<file path="src/rtl/muldiv_sequencer.sv">
// Multi-cycle sequencer for integer mult/multu/div/divu.
// Radix-2 shift-add multiply and restoring divide, one iteration per cycle.
// The sign is fixed up at the end; divide-by-zero short-circuits to DONE.
//
// state | meaning
// IDLE  | waiting for start; operands latched on accept
// SETUP | take magnitudes, record signs, detect divide-by-zero
// RUN   | WIDTH iterations of shift-add or restoring subtract
// FIX   | apply sign correction and register result/remainder
// DONE  | one-cycle done pulse; may accept a back-to-back start
module muldiv_sequencer #(
  parameter int WIDTH = 32
) (
  input  logic             clk,
  input  logic             rst_n,
  input  logic             start,
  input  logic [1:0]       op,
  input  logic [WIDTH-1:0] opa,
  input  logic [WIDTH-1:0] opb,
  output logic             ready,
  output logic             stall,
  output logic             done,
  output logic [WIDTH-1:0] result,
  output logic [WIDTH-1:0] remainder,
  output logic             div0
);

  localparam int CW = $clog2(WIDTH);

  typedef enum logic [2:0] {S_IDLE, S_SETUP, S_RUN, S_FIX, S_DONE} state_t;

  state_t           state, next_state;
  logic [1:0]       op_q;
  logic [WIDTH-1:0] a_q, b_q;
  logic [WIDTH-1:0] mcand;      // multiplicand or divisor magnitude
  logic [WIDTH-1:0] acc_hi;     // product high half / partial remainder
  logic [WIDTH-1:0] acc_lo;     // multiplier bits / quotient bits
  logic             sign_q, sign_r;
  logic [CW-1:0]    counter;

  logic             is_div, is_signed, div_zero, accept;
  logic [WIDTH-1:0] a_abs, b_abs;
  logic [WIDTH:0]   mult_sum;
  logic [WIDTH:0]   rem_sh;
  logic             rem_ge;
  logic [WIDTH-1:0] rem_sub;
  logic [2*WIDTH-1:0] prod, prod_neg;

  // Operand conditioning and per-iteration arithmetic.
  always_comb begin
    is_div    = op_q[1];
    is_signed = ~op_q[0];
    a_abs     = (is_signed && a_q[WIDTH-1]) ? -a_q : a_q;
    b_abs     = (is_signed && b_q[WIDTH-1]) ? -b_q : b_q;
    div_zero  = is_div && (b_q == '0);
    mult_sum  = {1'b0, acc_hi} + (acc_lo[0] ? {1'b0, mcand} : '0);
    rem_sh    = {acc_hi, acc_lo[WIDTH-1]};
    rem_ge    = rem_sh >= {1'b0, mcand};
    // Only used when rem_ge, so the difference always fits in WIDTH bits.
    rem_sub   = rem_sh[WIDTH-1:0] - mcand;
    prod      = {acc_hi, acc_lo};
    prod_neg  = -prod;
  end

  // State register.
  always_ff @(posedge clk or negedge rst_n) begin
    if (!rst_n) state <= S_IDLE;
    else        state <= next_state;
  end

  // Next-state and handshake outputs.
  always_comb begin
    next_state = state;
    ready      = (state == S_IDLE) || (state == S_DONE);
    accept     = ready && start;
    stall      = (state == S_SETUP) || (state == S_RUN) || (state == S_FIX) || accept;
    done       = (state == S_DONE);
    case (state)
      S_IDLE:  if (start) next_state = S_SETUP;
      S_SETUP: next_state = div_zero ? S_DONE : S_RUN;
      S_RUN:   if (counter == '0) next_state = S_FIX;
      S_FIX:   next_state = S_DONE;
      S_DONE:  next_state = start ? S_SETUP : S_IDLE;
      default: next_state = S_IDLE;
    endcase
  end

  // Datapath: operand capture, iteration, sign fix-up and result registers.
  always_ff @(posedge clk or negedge rst_n) begin
    if (!rst_n) begin
      op_q      <= '0;
      a_q       <= '0;
      b_q       <= '0;
      mcand     <= '0;
      acc_hi    <= '0;
      acc_lo    <= '0;
      sign_q    <= 1'b0;
      sign_r    <= 1'b0;
      counter   <= '0;
      result    <= '0;
      remainder <= '0;
      div0      <= 1'b0;
    end else begin
      if (accept) begin
        op_q <= op;
        a_q  <= opa;
        b_q  <= opb;
      end
      case (state)
        S_SETUP: begin
          sign_q <= is_signed & (a_q[WIDTH-1] ^ b_q[WIDTH-1]);
          sign_r <= is_signed & a_q[WIDTH-1];
          if (div_zero) begin
            result    <= '1;
            remainder <= a_q;
            div0      <= 1'b1;
          end else begin
            counter <= CW'(WIDTH - 1);
            mcand   <= is_div ? b_abs : a_abs;
            acc_lo  <= is_div ? a_abs : b_abs;
            acc_hi  <= '0;
          end
        end
        S_RUN: begin
          if (is_div) begin
            acc_hi <= rem_ge ? rem_sub : rem_sh[WIDTH-1:0];
            acc_lo <= {acc_lo[WIDTH-2:0], rem_ge};
          end else begin
            acc_hi <= mult_sum[WIDTH:1];
            acc_lo <= {mult_sum[0], acc_lo[WIDTH-1:1]};
          end
          if (counter != '0) counter <= counter - CW'(1);
        end
        S_FIX: begin
          div0 <= 1'b0;
          if (is_div) begin
            result    <= sign_q ? -acc_lo : acc_lo;
            remainder <= sign_r ? -acc_hi : acc_hi;
          end else if (sign_q) begin
            {remainder, result} <= prod_neg;
          end else begin
            {remainder, result} <= prod;
          end
        end
        default: ;
      endcase
    end
  end

endmodule

</file>
<file path="config.mk">
export PLATFORM = ihp-sg13g2
export DESIGN_NAME = muldiv_sequencer
export DESIGN_NICKNAME = d
export VERILOG_FILES = /design/src/rtl/muldiv_sequencer.sv
export SDC_FILE = /design/constraint.sdc
export NUM_CORES = 1
export LEC_CHECK = 0
export BUFFER_PORTS_ARGS = -buffer_cell sg13g2_buf_1
export CORE_UTILIZATION = 55
export CTS_BUF_LIST = sg13g2_buf_4 sg13g2_buf_8
export DETAILED_ROUTE_END_ITERATION = 7
export PLACE_DENSITY_LB_ADDON = 0.15
export SYNTH_ARGS = -nofsm -noshare
export SYNTH_HDL_FRONTEND = slang
export SYNTH_SLANG_ARGS = --single-unit
</file>
<file path="constraint.sdc">
create_clock -name clk -period 2.3 [get_ports clk]
set_input_delay 0.46 -clock clk [delete_from_list [all_inputs] [get_ports clk]]
set_output_delay 0.46 -clock clk [all_outputs]
set_load 0.005 [all_outputs]
</file>
Word level (Yosys, flattened, before mapping)
Index checks and enable logic that the tools add are counted.
{"block": "totals", "register_bits": 237, "inputBits": 69, "out_inout_bits": 68, "elab_cells": 87}
{"block": "op_classes", "add_sub_neg": 8, "magnitude_cmp": 1, "eq_ne": 9, "n_mux": 32, "bitwise": 5, "n_reduce_logical": 19}
{"cell": "2-to-1 mux 32 bit", "n": 18}
{"cell": "case mux 32 bit (2 select lines)", "n": 4}
{"cell": "negation 32 bit", "n": 4}
{"cell": "negation 64 bit", "n": 1}
{"cell": "adder 32 x 32 -> 33 bit", "n": 1}
{"cell": ">= comparator 33 x 32 -> 1 bit", "n": 1}
{"cell": "logical NOT 32 bit", "n": 1}
{"cell": "subtractor 32 bit", "n": 1}
{"cell": "case mux 3 bit (5 select lines)", "n": 1}
{"cell": "2-to-1 mux 5 bit", "n": 2}
{"cell": "case mux 5 bit (2 select lines)", "n": 1}
{"cell": "2-to-1 mux 3 bit", "n": 3}
{"cell": "AND reduction 2 bit", "n": 4}
{"cell": "== test 3 x 2 -> 1 bit, second input constant", "n": 2}
{"cell": "inequality test 2 bit, second input constant", "n": 3}
{"cell": "logical NOT 5 bit", "n": 1}
{"cell": "nonzero test 5 bit", "n": 1}
{"cell": "subtractor 5 x 1 -> 5 bit, second input constant", "n": 1}
{"cell": "logical AND 1 bit", "n": 4}
{"cell": "logical OR 1 bit", "n": 4}
{"cell": "inequality test 2 x 1 -> 1 bit, second input constant", "n": 2}
{"cell": "nonzero test 2 bit", "n": 2}
{"cell": "== test 3 x 1 -> 1 bit, second input constant", "n": 1}
{"cell": "== test 3 bit, second input constant", "n": 1}
{"cell": "other kinds (7)", "n": 10}

Depth between registers and ports, before layout
Gate-level depths: netlist of the first run.
{"block": "logic_depth", "ltp_word": 6, "mapped_depth": 20}

Least setup slack after synthesis of the first run
Ideal clock, no wire load.
{"block": "synth_timing", "path_kind": "reg2reg", "from": "register acc_lo[1]", "to": "register remainder[30]", "arrival_time_ps": 2389, "t_required_ps": 2174, "slack_ps": -215, "path_stages_with_launch": 20, "path_buffers": 6, "synth_period_minus_slack_ps": 2515, "path_cell_list": "dfrbpq_1 -> buf_8 -> or4_1 -> buf_4 -> nor4_2 -> and4_1 -> buf_4 -> nand4_1 -> nor4_2 -> nand4_1 -> buf_2 -> or3_1 -> buf_4 -> o21ai_1 -> nand3_1 -> buf_4 -> nand2b_2 -> o21ai_1 -> xor2_1 -> o21ai_1"}
{"block": "synth_between", "elab_chain_cells": 4}
{"item": "start: declaration", "line": "37", "rtl": "logic [WIDTH-1:0] acc_lo;"}
{"item": "start signal: assignment", "line": "120", "rtl": "acc_lo <= is_div ? a_abs : b_abs;"}
{"item": "start signal: assignment", "line": "127", "rtl": "acc_lo <= {acc_lo[WIDTH-2:0], rem_ge};"}
{"item": "start signal: assignment", "line": "130", "rtl": "acc_lo <= {mult_sum[0], acc_lo[WIDTH-1:1]};"}
{"item": "negation 64 bit", "line": "62", "rtl": "prod_neg = -prod;"}
{"item": "2-to-1 mux 32 bit", "line": "139", "rtl": "end else if (sign_q) begin"}
{"item": "2-to-1 mux 32 bit", "line": "136", "rtl": "if (is_div) begin"}
{"item": "case mux 32 bit (2 select lines)", "line": "109", "rtl": "case (state)"}
{"item": "end signal: assignment", "line": "138", "rtl": "remainder <= sign_r ? -acc_hi : acc_hi;"}
{"item": "end signal: assignment", "line": "140", "rtl": "{remainder, result} <= prod_neg;"}
{"item": "end signal: assignment", "line": "142", "rtl": "{remainder, result} <= prod;"}
{"item": "end: declaration", "line": "24", "rtl": "output logic [WIDTH-1:0] remainder,"}
No other way between the ends.
A chain may end at the register's enable or synchronous reset.

Worst setup path in the final report of the first run
{"block": "layout_timing", "from": "register mcand[1]", "to": "register acc_hi[20]"}
{"block": "layout_between", "elab_chain_cells": 4, "word_cells_on_any_way": 7, "cone_classes": "add/sub (2); order compare (1); mux (4)"}
{"item": "start: declaration", "line": "35", "rtl": "logic [WIDTH-1:0] mcand;"}
{"item": "start signal: assignment", "line": "119", "rtl": "mcand <= is_div ? b_abs : a_abs;"}
{"item": "2-to-1 mux 32 bit (tied with other cells)", "line": "56", "rtl": "mult_sum = {1'b0, acc_hi} + (acc_lo[0] ? {1'b0, mcand} : '0);"}
{"item": "adder 32 x 32 -> 33 bit or 2-to-1 mux 32 bit (tied branches)", "line": "56, 126"}
{"item": "2-to-1 mux 32 bit (*)", "line": "125", "rtl": "if (is_div) begin"}
{"item": "case mux 32 bit (2 select lines) (*)", "line": "109"}
{"item": "end signal: assignment", "line": "126", "rtl": "acc_hi <= rem_ge ? rem_sub : rem_sh[WIDTH-1:0];"}
{"item": "end signal: assignment", "line": "129", "rtl": "acc_hi <= mult_sum[WIDTH:1];"}
{"item": "end: declaration", "line": "36", "rtl": "logic [WIDTH-1:0] acc_hi;"}
Every way passes the cells marked *; elsewhere a longest branch is shown, timed or not.

==> results.md, run 1 <==
* Max-fanout violation count at 0
* Count of cell types in the netlist at 39
* Finished Core Util at 67.6%
* FF-to-FF Start: mcand[1]
* Gpl congestion at 0.579
* IR drop worst, VDD at 17.2 mV
* Clock latency on the worst-skew pair at 0.29 ns
* Maximum clock rate at 381 MHz
* Setup TNS at -16.57 ns
* Reg area at 11600 µm²
* Multi-input logic area at 18900 µm²
* Top FF cell, synth: dfrbpq_1
* Final Hold Viols at 0
* Ys Warns at 1
* Leak at 1470 nW
* CP Data Required Time at 2.46 ns
* Min Tclk post-route at 2.63 ns
* Metal3 Usage GRT at 22.1%
* Yosys top cell area share at 34.9%
* Flops & latches, synth at 237
* Initial antenna violation count at 0
* Clock root cell: buf_8
* Most Used Layer, Global Route: Metal2
* ANT cells at 0
* DR vias at 19500
* Global Route Metal2 Usage at 33.4%
* Clock Skew at 0.0148 ns
* Crit path capture: acc_hi[20]
* Vias in the first global route at 18500
* IO buf count at 136
* R2R cell count at 19
* Final setup margin at -0.325 ns
* Final number of max-transition violations at 0
* Final Cycle Share at 114%
* Largest net degree at the start of global routing at 9
* Tap cells at 0
* WL/cell at 30.0 µm
* Worst-path clk slew at 0.04 ns
* Crit path kind: register to register
* Failing checks: negative setup slack
* P&R area growth vs syn at 20.7%
* Placed instance count at 2780
* Count of final setup violators at 112
* Total GRT Usage at 13.8%
* Die ar. at 79000 µm²
* Wirelength, routed at 87800 µm
* RSZ-0062 raised after global routing: yes
* Fill count at 2945
* Crit. End Element: register
* Grt Metal4 use at 1.06%
* Status: complete, but fails checks
* Clock buffer depth at 3
* Starting Density at 56.0%
* Slew @ Worst Pin at 0.633 ns
* Number of buffers created by CTS at 39
* GRT Residual Overflow at 0
* Pwr dens at 680 nW/µm²
* Commonest non-fill, non-tap cell in the layout: buf_1
* HPWL after DPL at 69000 µm
* Rows at 64
* Min-delay worst type: register to register
* Worst slew margin at 74.7%
* Die Ht at 281 µm
* Placed inst area at 36200 µm²
* Sequential fraction of the synthesis area at 34.9%
* Initial DRT Pass Iterations at 5
* Core box area at 59500 µm²
* Post-route cell area at 40200 µm²
* Reg-to-reg endpoint: acc_hi[20]
* DR vias/cell at 6.67
* Mapped Avg Cell Area at 13.9 µm²
* Largest area contributor in the netlist: dfrbpq_1
* DRT iter0 DRCs at 1638
* Max-cap viol count at 0
* CP startpoint kind: register
* Die X at 281 µm
* # DRC at 0
* TritonCTS clock tree: built
* Htree depth at 3
* Synth area leaders: dfrbpq_1, o21ai_1, xnor2_1, mux2_1, buf_1
* Antenna Nets Post-Route at 0
* Critical path peak fanout at 6
* Share of cells above drive strength 1 at 12.3%
* R2r setup slk at -0.33 ns
* Worst Setup SP: mcand[1]
* Mapped cell area at 33300 µm²
* First-pass GRT wire length at 130000 µm
* Mapped Nets at 2465
* WP data arrival at 2.79 ns
* Finished Layout Cells at 2931
* Syn Inst Count at 2396
* Nets at 2998
* Overall power after layout at 27.3 mW
* Sink Count at 237
* Commonest non-fill, non-tap cells in the layout: buf_1, o21ai_1, dfrbpq_1
* IO Pins at 137
## power breakdown
part           switching, mW  internal, mW
clock                   1.11          1.32
combinational           8.51          6.93
sequential              1.26          8.19
## routing by layer
layer   up-vias  routed length, µm
Metal1     9396                  -
Metal2     9148              41900
Metal3      983              38900
Metal4       13               6960
Metal5        -                139
## critical path, stage by stage (launching register included)
cell and delay [ns]:
dfrbpq_2 0.19, nand2b_2 0.10, a221oi_1 0.16, buf_2 0.13
o21ai_1 0.09, a221oi_1 0.26, nor2b_2 0.11, o21ai_1 0.14
a21o_1 0.14, a221oi_1 0.07, buf_2 0.11, a221oi_1 0.19
or2_1 0.14, a21oi_2 0.11, buf_8 0.13, buf_2 0.09
buf_8 0.08, nor3_2 0.09, xnor2_1 0.08, o21ai_1 0.09
## repair_timing
action,in CTS,in global routing
pin swaps,67,109
endpoints found under the setup margin,111,161
endpoints found under the hold margin,0,0
resized for setup,108,175
setup buffers,66,59
hold buffers,0,0
## worst min path at each step
stage | start | endpoint | cells past startpoint
5_1_grt | div0 | div0 | 1
6_report | result[25] | result[25] | 2
2_1_floorplan | result[25] | result[25] | 2
3_5_place_dp | result[25] | result[25] | 2
4_1_cts | result[25] | result[25] | 2
3_3_place_gp | result[25] | result[25] | 2
## through the flow
stage	hold slack [ns]	setup WS [ns]
5_1_grt	0.323	-0.452
6_report	0.306	-0.325
4_1_cts	0.297	-0.234
3_5_place_dp	0.290	-0.357
3_3_place_gp	0.279	-0.298
2_1_floorplan	0.271	-0.201
## synthesized netlist by cell type (12+ instances only)
master	instances
o21ai_1	268
buf_1	243
dfrbpq_1	237
nor2_1	223
nand2_1	199
a21oi_1	183
xnor2_1	146
mux2_1	109
a22oi_1	107
inv_1	76
xor2_1	68
nor3_1	63
a221oi_1	61
and2_1	53
nand3_1	51
nand2b_1	50
buf_2	43
nor2b_1	38
buf_4	31
or2_1	23
nor4_1	14
buf_8	13
nand4_1	13
a21o_1	12
nor4_2	12
## cells by family (layout without fill, tap and decap cells)
family,count (synthesis),count (layout),synth area share [%]
AO/OA/AOI/OAI,633,633,19.0
buffers and inverters,408,943,10.1
flip-flops,237,237,34.9
AND/OR/NAND/NOR,795,795,20.8
XOR/XNOR,214,214,9.33
multiplexers,109,109,5.94
## flip-flops by register name (all words and copies together) (netlist names)
signal	count
a_q	32
acc_hi	32
acc_lo	32
b_q	32
mcand	32
remainder	32
result	32
counter	5
state	3
op_q	2
div0	1
sign_q	1
sign_r	1
## final cells by class
cell class	instances	area share [%]
Timing Repair Buffer	823	20.5
Multi-Input combinational cell	1751	47.1
Clock buffer	41	2.41
Clock inverter	2	0.0316
Inverter	77	1.07
Sequential cell	237	28.9
Note: power is estimated with default switching activity, not from simulation.
==> run 2, diff against run 1 <==
--- a/config.mk
+++ b/config.mk
@@ -5,6 +5,7 @@
 export SDC_FILE = /design/constraint.sdc
 export NUM_CORES = 1
 export LEC_CHECK = 0
+export ABC_AREA = 1
 export BUFFER_PORTS_ARGS = -buffer_cell sg13g2_buf_1
 export CORE_UTILIZATION = 55
 export CTS_BUF_LIST = sg13g2_buf_4 sg13g2_buf_8
==> run 2 against run 1 <==
  * The run still ends with negative setup slack unresolved
  * Final area up 3.1%
  * Worst hold slack got worse by 0.016 ns
  * Routed wire length is 15% higher
  * Cell count up 19%
  * Sequential power shrank 1%
  * Critical endpoint is now remainder[25]
  * Register-to-register slack worse by 1.5 ns
==> results.md, run 2 <==
* Status: complete, but fails checks
* Failing checks: negative setup slack
* Tap cells at 0
* P&R area growth vs syn at 37.7%
* Syn Inst Count at 2386
* Critical Path Max Stage Delay at 0.19 ns
* Critical path buffers and inverters at 3
* Starting Density at 56.0%
* RSZ-0062 raised after global routing: yes
* Critical path peak fanout at 3
* WL/cell at 28.9 µm
* Max-fanout violation count at 0
* GRT Residual Overflow at 0
* Commonest non-fill, non-tap cells in the layout: buf_1, nand2_1, o21ai_1
* Vias in the first global route at 20700
* Flops & latches, synth at 237
* Mapped Avg Cell Area at 12.6 µm²
* Reg-to-reg endpoint: remainder[25]
* Largest area contributor in the netlist: dfrbpq_1
* Initial antenna violation count at 0
* Crit path kind: register to register
* Critical path depth at 37
* Clock root cell: buf_8
* First-pass GRT wire length at 149000 µm
* FF-to-FF Start: acc_lo[0]
* R2R cell count at 37
* Pwr dens at 700 nW/µm²
* Worst-path clk slew at 0.04 ns
* Post-route cell area at 41400 µm²
* CP Data Required Time at 2.44 ns
* Slew @ Worst Pin at 0.330 ns
* R2r setup slk at -1.79 ns
* WP data arrival at 4.23 ns
* Largest net degree at the start of global routing at 9
* CP startpoint kind: register
* Top-count cell post-synth: nand2_1
* Placed inst area at 35400 µm²
* Worst Setup SP: acc_lo[0]
* Rows at 61
* ANT cells at 0
* CP dominant cell by count: nand2_2
* Synth area leaders: dfrbpq_1, nand2_1, o21ai_1, a21oi_1, nor2_1
* Max-cap viol count at 0
* Slowest-stage cell, CP: dfrbpq_2
* Gpl congestion at 0.558
* Total GRT Usage at 17.8%
* Sequential fraction of the synthesis area at 38.6%
* Crit. End Element: register
* Crit path capture: remainder[25]
* Commonest non-fill, non-tap cell in the layout: buf_1
* Leak at 1110 nW
* Clock latency on the worst-skew pair at 0.29 ns
* Initial DRT Pass Iterations at 7
* Htree depth at 3
* Ys Warns at 1
* Finished Core Util at 77.0%
* HPWL after DPL at 68200 µm
* Top Family by Delay on Critical Path: simple AND/OR/NAND/NOR gates
* Final Cycle Share at 178%
* Die X at 269 µm
* Nets at 3567
* Clock Skew at 0.0153 ns
* IO buf count at 136
* Top FF cell, synth: dfrbpq_1
* Final Hold Viols at 0
* Min Tclk post-route at 4.09 ns
* DRT iter0 DRCs at 2337
* Synth top cells by count: nand2_1, o21ai_1, inv_1, dfrbpq_1, nor2_1
* Die ar. at 72300 µm²
* Core box area at 53800 µm²
* Mapped Nets at 2455
* TritonCTS clock tree: built
* Wirelength, routed at 101000 µm
* Hold-fix buffers, CTS at 0
* Final setup margin at -1.79 ns
* DR vias at 22500
* Final number of max-transition violations at 0
* Maximum clock rate at 244 MHz
* IR drop worst, VDD at 19.4 mV
* Mapped cell area at 30100 µm²
* Min-delay worst type: register to register
* Antenna Nets Post-Route at 0
* Hold Path Stages at 2
* Clock buffer depth at 3
* IO Pins at 137
* Count of cell types in the netlist at 34
* Die Ht at 269 µm
* Count of final setup violators at 168
* Worst slew margin at 86.8%
* Share of cells above drive strength 1 at 10.2%
* Number of buffers created by CTS at 39
* # DRC at 0
* Yosys top cell area share at 38.6%
* Sink Count at 237
* DR vias/cell at 6.44
## run 2: cell count changes after synthesis, sizes merged, moves of 59 or more
cell / change
xnor2: -59
a221oi: -59
buf: -138
mux2: -76
nand2: +205
inv: +187
nand3: +59
## run 2: worst min path at each step
stage,start,endpoint,slack [ns]
detailed placement,remainder[13],remainder[13],0.28
CTS,result[17],result[17],0.29
global route,result[9],result[9],0.30
finish,result[27],result[27],0.29
floorplan,remainder[22],remainder[22],0.27
global placement,result[20],result[20],0.28
## run 2: area by class of cell
type / count / area, µm²
inverter: 264 / 1540
clock buffer: 41 / 967
timing repair buffer: 1264 / 11300
fill: 2220 / 12300
multi-input combinational: 1692 / 16000
sequential: 237 / 11600
clock inverter: 2 / 12.7
## run 2: layer usage
layer	routed length [µm]	up-vias	track usage, %
Metal1	-	10200	-
Metal5	475	-	0
Metal2	44100	10200	43.1
Metal3	41000	2028	26.0
Metal4	15400	79	4.20
## run 2: where the power goes
group / internal [mW] / switching (mW)
Sequential: 8.29 / 1.07
Combinational: 7.25 / 9.91
Clock: 1.32 / 1.16
Total: 16.9 / 12.1
## run 2: cell families after synthesis
logic type | synth area share (%)
buffers and inverters | 10.1
muxes | 1.99
AOI/OAI and AO/OA | 19.7
and+or+nand+nor | 24.3
DFF | 38.6
xor gates and xnor gates | 5.35
## run 2: worst reg2reg max path, delay by kind of cell, from the launching register on
kind	cells	stage delay, ns
xor+xnor	1	0.18
simple gates	27	2.55
compound gates	6	0.67
flops	1	0.19
buf+inv	3	0.33
## run 2: metrics by stage
step | cells | worst slack [ns] | hold WS (ns) | total power, mW | setup TNS [ns]
after global routing | 3500 | -2.00 | 0.303 | 30.4 | -295.41
after CTS | 3515 | -1.13 | 0.290 | 26.6 | -163.85
after detailed placement | 3037 | -1.21 | 0.279 | 22.9 | -182.86
final | 3500 | -1.79 | 0.290 | 29.0 | -246.48
after global placement | 3037 | -1.22 | 0.278 | 22.6 | -173.08
after floorplan | 2386 | -1.04 | 0.274 | 17.9 | -122.95
## run 2: what timing repair did
| action | 4_1_cts | 5_1_grt |
|---|---|---|
| setup buffers | 438 | 80 |
| pin swaps | 40 | 94 |
| endpoints found under the setup margin | 168 | 168 |
| resized for setup | 118 | 134 |
==> run 3, diff against run 2 <==
--- a/config.mk
+++ b/config.mk
@@ -7,6 +7,7 @@
 export LEC_CHECK = 0
 export ABC_AREA = 1
 export BUFFER_PORTS_ARGS = -buffer_cell sg13g2_buf_1
+export CORE_MARGIN = 17
 export CORE_UTILIZATION = 55
 export CTS_BUF_LIST = sg13g2_buf_4 sg13g2_buf_8
 export DETAILED_ROUTE_END_ITERATION = 7
==> constraint.sdc (replaced) <==
create_clock -name clk -period 3.4 [get_ports clk]
set_input_delay 0.68 -clock clk [delete_from_list [all_inputs] [get_ports clk]]
set_output_delay 0.68 -clock clk [all_outputs]
set_load 0.005 [all_outputs]
==> run 3 against run 2 <==
  * The flow still finishes with violations (negative setup slack)
  * Clock skew rose by 0.0033 ns
  * Utilization down 7.8 points
  * Setup slack better by 1.3 ns
  * Count of clock-buffer cells in the layout is the same
  * Via count decreased by 14%
  * First-iteration DRC count fell by 27%
  * Global-route usage is 2.4 points lower
  * Sequential share of layout area grew 3.1 points
  * Non-clock buffer count down 479
  * Critical endpoint is now mcand[9]
  * Highest routed layer unchanged
==> results.md, run 3 (same netlist as run 2, synthesis figures left out) <==
* Wirelength, routed at 87100 µm
* Reg-to-reg endpoint: mcand[9]
* Hold slack final at 0.287 ns
* # DRC at 0
* GRT Residual Overflow at 0
* Placed instance count at 2729
* Commonest non-fill, non-tap cells in the layout: buf_1, nand2_1, o21ai_1
* Multi-input logic area at 15900 µm²
* Die ar. at 71800 µm²
* IR drop worst, VDD at 12.6 mV
* Clock latency on the worst-skew pair at 0.29 ns
* Crit. End Element: register
* Max-cap viol count at 0
* Setup Slack @ Placement at -0.198 ns
* WL/cell at 28.8 µm
* Clk network pwr share at 9.4%
* DR vias/cell at 6.43
* Share of cells above drive strength 1 at 9.83%
* Pwr dens at 478 nW/µm²
* Final Cycle Share at 116%
* Gpl congestion at 0.555
* Sw Ratio at 41.5%
* Placed inst area at 32900 µm²
* Antenna Nets Post-Route at 0
* Worst Setup SP: b_q[0]
* Initial antenna violation count at 0
* Core box area at 53800 µm²
* Critical path peak fanout at 7
* Finished Core Util at 69.3%
* Slew @ Worst Pin at 0.710 ns
* Fill count at 2669
* Number of buffers created by CTS at 39
* Status: complete, but fails checks
* R2r setup slk at -0.54 ns
* Worst slew margin at 71.7%
* DRT iter0 DRCs at 1708
* Critical Path Max Stage Delay at 0.19 ns
* Tap cells at 0
* ANT cells at 0
* Die Ht at 268 µm
* Sink Count at 237
* Crit path kind: register to register
* Crit path capture: mcand[9]
* Clock Skew at 0.0186 ns
* RSZ-0062 raised after global routing: yes
* Power share of the sequential group at 36.3%
* Die X at 268 µm
* Slowest-stage cell, CP: dfrbpq_2
* Finished Layout Cells at 3022
* WP data arrival at 4.09 ns
* P&R area growth vs syn at 23.8%
* HPWL after DPL at 63500 µm
* TritonCTS clock tree: built
* Min-delay worst type: register to register
* Clock root cell: buf_8
* Maximum clock rate at 254 MHz
* Clock buffer depth at 3
* Pint at 10.4 mW
* Rows at 61
* Nets at 3088
* Largest net degree at the start of global routing at 9
* Starting Density at 56.0%
* Failing checks: negative setup slack
* CP dominant cell by count: nor2_2
* Total GRT Usage at 15.4%
* Hold-fix buffers, CTS at 0
* Worst-path clk slew at 0.03 ns
* Final Hold Viols at 0
* Vias in the first global route at 18500
* Final number of max-transition violations at 0
* R2R cell count at 50
* FF-to-FF Start: b_q[0]
* Leak at 1270 nW
* IO Pins at 137
* Min Tclk post-route at 3.94 ns
* CP startpoint kind: register
* Final setup margin at -0.536 ns
* Post-route cell area at 37300 µm²
* Count of final setup violators at 168
* Initial DRT Pass Iterations at 5
* Logic pwr share at 54.3%
* Commonest non-fill, non-tap cell in the layout: buf_1
* DR vias at 19400
* IO buf count at 136
* Max-fanout violation count at 0
* First-pass GRT wire length at 129000 µm
* CP Data Required Time at 3.56 ns
* Reg area at 11600 µm²
* Htree depth at 3
* Net Sw Power at 7.41 mW
==> run 3: changes by cell type in the layout (fill, tap and decap cells not counted), moves of 4 or more <==
cell     delta
a21oi_2     -7
a21oi_1     +7
inv_2       +4
nand2_1    +15
buf_2      -20
nand2_2    -15
buf_1     -444
buf_16     -13
==> run 3: area by class of cell <==
class,instances,share of cell area [%]
Clock inverter,3,0.0438
Sequential cell,237,31.2
Clock buffer,41,2.59
Timing Repair Buffer,785,19.5
Multi-Input combinational cell,1692,42.6
Inverter,264,4.08
==> run 3: timing repair <==
item                       CTS  global route
gates cloned                 0             0
setup endpoints to repair  168           168
pin swaps                   29            60
gates resized for setup     57           184
setup buffers              269            39
==> run 3: layer usage <==
metal,GRT usage [%],wire (µm),up-vias,part of all wire [%]
Metal1,-,-,9251,-
Metal2,35.9,39300,8948,45
Metal3,23.9,37900,1194,44
Metal4,3.28,9740,25,11
Metal5,0,195,-,0.22
==> run 3: worst min-delay path by stage <==
stage | from | endpoint | slack (ns) | depth (start not counted)
after floorplan | remainder[13] | remainder[13] | 0.28 | 2
after global placement | result[12] | result[12] | 0.28 | 2
after detailed placement | remainder[22] | remainder[22] | 0.28 | 2
after CTS | result[7] | result[7] | 0.29 | 2
after global routing | result[6] | result[6] | 0.30 | 2
final | result[24] | result[24] | 0.29 | 2
==> run 3: critical path: cells and delay by family (launching register included) <==
kind | cells | cell delay [ns]
and+or+nand+nor | 29 | 2.25
buffers and inverters | 18 | 1.09
DFF | 1 | 0.19
AOI/OAI and AO/OA | 3 | 0.27
==> run 3: per-stage QoR <==
step / setup TNS [ns] / power, mW
finish: -74.23 / 17.8
CTS: -0.0871 / 16.6
floorplan: 0 / 11.5
global route: -123.50 / 18.8
global placement: -6.06 / 14.5
detailed placement: -20.44 / 14.7
==> run 3: power by group through the flow <==
| stage | logic, mW | registers, mW | clock network (mW) |
|---|---|---|---|
| 6_report | 9.68 | 6.47 | 1.68 |
| 5_1_grt | 10.5 | 6.56 | 1.77 |
| 4_1_cts | 8.52 | 6.41 | 1.65 |
| 3_5_place_dp | 8.26 | 6.42 | 0 |
| 3_3_place_gp | 8.09 | 6.41 | 0 |
| 2_1_floorplan | 5.58 | 5.96 | 0 |
